[src/rtl/univ_burst_shift_reg_amisha.sv]
// Universal N-bit shift register: hold, shift left/right and parallel load
// under manual control, plus an autonomous burst mode that shifts a programmed
// number of positions and pulses done when the burst completes.
module univ_burst_shift_reg_amisha #(
    parameter int N_amisha  = 8,
    parameter int LW_amisha = $clog2(N_amisha + 1) + 1
) (
    input  logic                 clk_amisha,
    input  logic                 reset_amisha,
    input  logic [1:0]           ctrl_amisha,
    input  logic [N_amisha-1:0]  d_amisha,
    input  logic                 s_in_lsb_amisha,
    input  logic                 s_in_msb_amisha,
    input  logic                 start_amisha,
    input  logic                 dir_amisha,
    input  logic [LW_amisha-1:0] len_amisha,
    output logic [N_amisha-1:0]  q_amisha,
    output logic                 s_out_msb_amisha,
    output logic                 s_out_lsb_amisha,
    output logic                 busy_amisha,
    output logic                 done_amisha
);

    typedef enum logic {
        IDLE,
        SHIFT
    } state_t;

    typedef enum logic [1:0] {
        CTRL_HOLD  = 2'b00,
        CTRL_LEFT  = 2'b01,
        CTRL_RIGHT = 2'b10,
        CTRL_LOAD  = 2'b11
    } ctrl_t;

    state_t                 state, state_n;
    logic [LW_amisha-1:0]   cnt, cnt_n;
    logic                   dir_q, dir_n;
    logic [N_amisha-1:0]    q_r, q_n;
    logic                   done_r, done_n;
    logic [N_amisha-1:0]    q_shl, q_shr;

    // Candidate shift results; serial inputs are sampled live on every shift edge.
    always_comb begin
        q_shl = {q_r[N_amisha-2:0], s_in_lsb_amisha};
        q_shr = {s_in_msb_amisha, q_r[N_amisha-1:1]};
    end

    // State, counter, direction, data and done registers; reset wins over everything.
    always_ff @(posedge clk_amisha) begin
        if (reset_amisha) begin
            state  <= IDLE;
            cnt    <= '0;
            dir_q  <= 1'b0;
            q_r    <= '0;
            done_r <= 1'b0;
        end else begin
            state  <= state_n;
            cnt    <= cnt_n;
            dir_q  <= dir_n;
            q_r    <= q_n;
            done_r <= done_n;
        end
    end

    // Next-state logic: accept bursts or apply manual ops in IDLE, run the burst in SHIFT.
    always_comb begin
        state_n = state;
        cnt_n   = cnt;
        dir_n   = dir_q;
        q_n     = q_r;
        done_n  = 1'b0;
        unique case (state)
            IDLE: begin
                if (start_amisha) begin
                    cnt_n = len_amisha;
                    dir_n = dir_amisha;
                    if (len_amisha == '0) begin
                        done_n = 1'b1;
                    end else begin
                        state_n = SHIFT;
                    end
                end else begin
                    unique case (ctrl_t'(ctrl_amisha))
                        CTRL_HOLD:  q_n = q_r;
                        CTRL_LEFT:  q_n = q_shl;
                        CTRL_RIGHT: q_n = q_shr;
                        CTRL_LOAD:  q_n = d_amisha;
                        default:    q_n = q_r;
                    endcase
                end
            end
            SHIFT: begin
                q_n   = dir_q ? q_shr : q_shl;
                cnt_n = cnt - LW_amisha'(1);
                if (cnt == LW_amisha'(1)) begin
                    state_n = IDLE;
                    done_n  = 1'b1;
                end
            end
            default: begin
                state_n = IDLE;
            end
        endcase
    end

    // Outputs come straight from registers.
    always_comb begin
        q_amisha         = q_r;
        s_out_msb_amisha = q_r[N_amisha-1];
        s_out_lsb_amisha = q_r[0];
        busy_amisha      = (state == SHIFT);
        done_amisha      = done_r;
    end

endmodule

[config.mk]
export PLATFORM = ihp-sg13g2
export DESIGN_NAME = univ_burst_shift_reg_amisha
export DESIGN_NICKNAME = d
export VERILOG_FILES = /design/src/rtl/univ_burst_shift_reg_amisha.sv
export SDC_FILE = /design/constraint.sdc
export NUM_CORES = 1
export LEC_CHECK = 0
export ABC_AREA = 0
export ABC_CLOCK_PERIOD_IN_PS = 1660
export BUFFER_PORTS_ARGS = -buffer_cell sg13g2_buf_1
export CORE_AREA = 20 20 83 86
export DETAILED_ROUTE_END_ITERATION = 6
export DIE_AREA = 0 0 103 106
export GPL_ROUTABILITY_DRIVEN = 0
export PLACE_DENSITY = 0.82
export SLEW_MARGIN = 20
export SYNTH_ARGS = -nofsm -noshare
export SYNTH_HDL_FRONTEND = slang
export SYNTH_SLANG_ARGS = --single-unit
export TNS_END_PERCENT = 20
[constraint.sdc]
create_clock -name clk_amisha -period 1.66 [get_ports clk_amisha]
set_clock_uncertainty 0.2 [all_clocks]
set_input_delay 0.166 -clock clk_amisha [delete_from_list [all_inputs] [get_ports clk_amisha]]
set_output_delay 0.166 -clock clk_amisha [all_outputs]
set_load 0.02 [all_outputs]
==> results_dict.tcl, run 1 <==
set metrics [dict create \
    dpl_worst_slack_ns 0.4048 \
    via_per_inst 5.818 \
    yosys_warnings 1 \
    hp-class "in -> reg" \
    coreArea_um2 3774 \
    finalCriticalPeriod_ns 1.165 \
    r2r_cells 5 \
    setup_ws_ns 0.4950 \
    cts_buffer_depth 2 \
    synthCells 133 \
    ctsRootBufferMaster "buf_2" \
    mostFrequentLayoutCells "45 x buf_1, 16 x dfrbpq_1, 16 x tiehi" \
    totalWireLength_um 4003 \
    slew_headroom_pct 90.81 \
    fin_setup_tns_ns 0 \
    drt-wirelength-per-cell_um 21.41 \
    grt_pass1_vias 1104 \
    cts_setup_buffers 0 \
    first_pass_iters 4 \
    clk-insertion-delay-late_ns 0.18 \
    synth_area_leaders "dfrbpq_1 38%, mux2_1 7.1%, a21oi_1 6.2%, nand3_1 6.2%, a22oi_1 5.3%" \
    critPathMaxFanout 7 \
    synth_cell_type_count 27 \
    synth-xor-area-share_pct 0.7087 \
    fmax_ghz 0.8584 \
    critPathKind "reg -> reg" \
    final_nets 210 \
    grt_max_degree 9 \
    synth_compound_area_share_pct 20.18 \
    final_common_cell "buf_1" \
    syn_avg_cell_area_um2 15.40 \
    worstPathCellList "nor2b_1 -> buf_1 -> nor2b_1 -> a221oi_1 -> nor2_1" \
    detail-route-antenna-nets 0 \
    drc 0 \
    io_pins 33 \
    die_x_um 103 \
    cp_slowest_cell "dfrbpq_1" \
    status "finished clean" \
    initialDrtViolationCount 81 \
    dr_wl_metal3_um 1768 \
    synth.yosys.seq_area_share_pct 38.27 \
    clk_pin_slew_ns 0.05 \
    p_leak_nw 95.57 \
    area_growth_pct 16.74 \
    crit_path_end_kind "flop" \
    period_share_pct 70.18 \
    rsz0062_at_grt "false" \
    grt_overflow 0 \
    rows 16 \
    cp.arrival_ns 1.02 \
    setup_viol 0 \
    track_usage_pct 5.597 \
    fanout_violations 0 \
    hold_path_startpoint "d_amisha[1]" \
    hold_buffers 2 \
    cp_top_family "simple AND/OR/NAND/NOR gates" \
    worst_pin_slew_ns 0.2305 \
    critPathMaxStageDelay_ns 0.24 \
    path_buf_inv 1 \
    drive_gt1_share_pct 4.813 \
    r2r_start "busy_amisha" \
    synth_area_um2 2048 \
    critPathRequiredTime_ns 1.52 \
    synth_comb_area_leader "simple AND/OR/NAND/NOR gates" \
    whs_path_depth 3 \
    cts_sinks 16 \
    die_h_um 106 \
    maxSlewViolCount 0 \
    muxShareOfSynthArea_pct 7.087 \
    cts-buffers-inserted 5 \
    crit_path_frequent_cell "nor2b_1" \
    start_kind "flop" \
    synth-simple-area-share_pct 24.54 \
    port_buffers 32 \
    dr_total_vias 1088 \
    maxCapViolCount 0 \
    nWellTaps 0 \
    drt-metal2-wl_um 2071 \
    grt_pass1_wl_um 6717 \
    fill_cells 203 \
    netlist.area_leader.share_pct 38.27 \
    synth_top_area_cell "dfrbpq_1" \
    dieArea_um2 10920 \
    cts_tree "built" \
    cts_resized 0 \
    wl_metal4_um 163 \
    diodes 0 \
    antenna_found_initial 0 \
    crit_start "busy_amisha" \
    timing.final.hold_violations 0 \
    power_density_nw_per_um2 360.7 \
    crit_cells 5 \
    start_util_pct 54.28 \
    htree_levels 2 \
    ys_seq_elements 16 \
    dp_hpwl_um 3261 \
    peakVddDrop_mv 4.240 \
]
-- path summary, 6_finish.rpt --
| path | to | slack (ns) |
|---|---|---|
| hold / removal | q_amisha[1] | 0.02 |
| hold reg to reg | dir_q | 0.12 |
| setup reg to reg | cnt[3] | 0.50 |
| setup / recovery | cnt[3] | 0.50 |
-- layout make-up --
type	count	area, um2	share of cell area, %
tie	16	116.1	4.856
timing repair buffer	47	359.3	15.02
sequential	16	783.8	32.78
multi-input combinational	101	1076	44.99
inverter	2	10.89	0.4552
clock buffer	5	45.36	1.897
-- cell usage after synthesis, drive strengths merged --
library cell  instances
tiehi                 1
a21oi                15
xor2                  1
nor4                  4
nand2b               12
dfrbpq               16
or2                   2
nand2                 8
nand3                14
mux2                  8
nor3                  2
a221oi                3
nor2b                 2
nor2                  7
inv                   2
o21ai                 2
a21o                  8
or3                   2
or4                   1
a22oi                10
buf                  13
-- logic make-up (layout without fill, tap and decap cells) --
logic type      count (synthesis)  in the layout
xor+xnor                        1              1
compound gates                 38             38
simple gates                   54             54
buf+inv                        15             54
flops                          16             16
other cells                     1             16
mux                             8              8
-- worst min-delay path, delay by kind of cell --
family	cells	cell delay, ns
AO/OA/AOI/OAI	2	0.15
buffers and inverters	1	0.06
-- per-stage QoR --
step | power [W] | cells | util [%] | instance area, um2 | hold slack, ns
after floorplan | 0.0006939 | 148 | - | 2157 | 0.01872
after global placement | 0.0007229 | 180 | 61.30 | 2313 | 0.09579
after detailed placement | 0.0007281 | 180 | 61.30 | 2313 | 0.1031
after CTS | 0.0008683 | 187 | 63.37 | 2391 | 0.005743
after global routing | 0.0009020 | 187 | 63.37 | 2391 | 0.01544
final | 0.0008625 | 187 | 63.37 | 2391 | 0.02210
-- power breakdown --
part           internal (W)  total (W)  switching [W]
logic             0.0000676   0.000151      0.0000831
clock network     0.0000594   0.000137      0.0000779
registers          0.000555   0.000574      0.0000193
-- sequential cells by signal (all words and copies together), names as in the netlist --
signal	flops
q_amisha	8
cnt	5
busy_amisha	1
dir_q	1
done_amisha	1
-- per-layer routing --
layer / part of all wire, % / vias to the layer above / global-route usage, %
Metal1: - / 584 / -
Metal2: 52 / 468 / 14.94
Metal3: 44 / 36 / 8.328
Metal4: 4.1 / 0 / 0.1379
Metal5: 0 / - / 0
Note: power is estimated with default switching activity, not from simulation.
==> run 2: changes to the inputs <==
ABC_CLOCK_PERIOD_IN_PS = 1000   (was 1660)
CORE_AREA = 20 20 87 90   (was 20 20 83 86)
DIE_AREA = 0 0 107 110   (was 0 0 103 106)
PLACE_DENSITY = 0.77   (was 0.82)
clock period = 1 ns   (was 1.66 ns; I/O delays follow)
==> run 2 against run 1 <==
Compared with the run above:
- critical endpoint unchanged
- largest power group unchanged
- total power grew 80%
- hold slack lost 0.011 ns
- routed wire length increased by 21%
- the run now ends with negative setup slack unresolved
- sequential cell count is the same
- highest routed layer unchanged
- global-route usage up 0.31 points
==> results_dict.tcl, run 2 (same netlist as run 1, synthesis figures left out) <==
set metrics [dict create \
    diodes 0 \
    start_kind "flop" \
    die_h_um 110 \
    io_pins 33 \
    cp.arrival_ns 0.93 \
    p_leak_nw 115.7 \
    grt_pass1_vias 1226 \
    dr_wl_metal3_um 1958 \
    slew_headroom_pct 92.73 \
    start_util_pct 47.78 \
    fmax_ghz 0.9414 \
    fill_cells 219 \
    critPathKind "reg -> reg" \
    finalCriticalPeriod_ns 1.062 \
    drive_gt1_share_pct 11.37 \
    clk_pin_slew_ns 0.05 \
    worst_pin_slew_ns 0.1822 \
    cts_sinks 16 \
    hp-class "in -> reg" \
    peakVddDrop_mv 3.771 \
    drt-metal2-wl_um 2649 \
    largest_reg_flops 8 \
    fanout_violations 0 \
    die_x_um 107 \
    grt_max_degree 9 \
    via_per_inst 5.810 \
    final-seq-area_um2 789.3 \
    multi_input_area_um2 1105 \
    track_usage_pct 5.911 \
    coreArea_um2 4287 \
    maxSlewViolCount 0 \
    totalWireLength_um 4829 \
    nWellTaps 0 \
    critPathRequiredTime_ns 0.87 \
    detail-route-antenna-nets 0 \
    fin_setup_tns_ns -0.1141 \
    wl_metal4_um 221 \
    cts-buffers-inserted 5 \
    maxCapViolCount 0 \
    dp_hpwl_um 3715 \
    antenna_found_initial 0 \
    final_area_um2 2700 \
    status "finished, violations left" \
    final_common_cell "buf_1" \
    setup_ws_ns -0.06222 \
    setup_viol 5 \
    ctsRootBufferMaster "buf_2" \
    violations "negative setup slack" \
    drt-wirelength-per-cell_um 22.89 \
    mostFrequentLayoutCells "54 x buf_1, 16 x tiehi, 14 x a21oi_1, 14 x nand3_1, 13 x dfrbpq_1" \
    first_pass_iters 4 \
    clk-insertion-delay-late_ns 0.20 \
    area_growth_pct 31.80 \
    final_util_pct 62.97 \
    grt_pass1_wl_um 7610 \
    crit_path_end_kind "flop" \
    critPathMaxFanout 8 \
    placed_area_um2 2439 \
    htree_levels 2 \
    port_buffers 32 \
    cts_buffer_depth 2 \
    power_density_nw_per_um2 576.6 \
    initialDrtViolationCount 105 \
    timing.final.hold_violations 0 \
    dieArea_um2 11770 \
    drc 0 \
    cts_tree "built" \
    rsz0062_at_grt "true" \
    rows 17 \
    dr_total_vias 1226 \
    final_nets 231 \
    period_share_pct 106.2 \
    grt_overflow 0 \
]
==> run 2: cell count changes in the layout (fill, tap and decap cells not counted) <==
cell	change
buf_1	+9
buf_2	+7
dlygate4sd3_1	+6
dfrbpq_1	-3
dfrbpq_2	+3
buf_8	+2
nor4_1	-2
nor4_2	+2
nor3_1	-1
nor3_2	+1
==> run 2: path summary, 6_finish.rpt <==
kind	to	cells after the start	start	slack [ns]
worst max-delay path	cnt[3]	4	busy_amisha	-0.06
worst max register to register	cnt[3]	4	busy_amisha	-0.06
worst min-delay path	q_amisha[1]	4	start_amisha	0.01
worst min register to register	dir_q	2	dir_q	0.13
==> run 2: what timing repair did <==
item                       4_1_cts  5_1_grt
pin swaps                        0       10
hold endpoints to repair         9        0
setup buffers                    0        4
setup endpoints to repair        2       15
gates resized for setup          1        5
hold buffers                     8        0
==> run 2: through the flow <==
step	power [W]	hold WS, ns	worst slack (ns)	instances
2_1_floorplan	0.001153	-0.04728	0.01322	148
3_3_place_gp	0.001224	0.05668	0.02316	191
3_5_place_dp	0.001241	0.06038	-0.05820	191
4_1_cts	0.001538	0.007479	-0.005633	207
5_1_grt	0.001617	0.02308	-0.08971	211
6_report	0.001557	0.01120	-0.06222	211
==> run 2: final cells by class <==
| cell class | count | area share, % |
|---|---|---|
| inverters | 2 | 0.4032 |
| repair buffers | 68 | 22.65 |
| flip-flops and latches | 16 | 29.23 |
| multi-input cells | 101 | 40.93 |
| tie cells | 16 | 4.301 |
| clock buffers | 8 | 2.487 |
==> run 2: metal layers <==
metal	share of wire [%]	vias to the layer above	GRT usage [%]
Metal1	-	629	-
Metal2	55	556	15.53
Metal3	41	41	8.312
Metal4	4.6	0	0.6019
Metal5	0	-	0
==> run 2: critical path, cell delays in order (launching register included) <==
cell      delay, ns
dfrbpq_2       0.24
nand2b_2       0.08
or3_1          0.16
a221oi_1       0.19
nor2_1         0.06
==> run 2: power by group <==
group | switching, W | internal, W
Sequential | 0.0000399 | 0.000923
Combinational | 0.000154 | 0.000150
Clock | 0.000157 | 0.000133
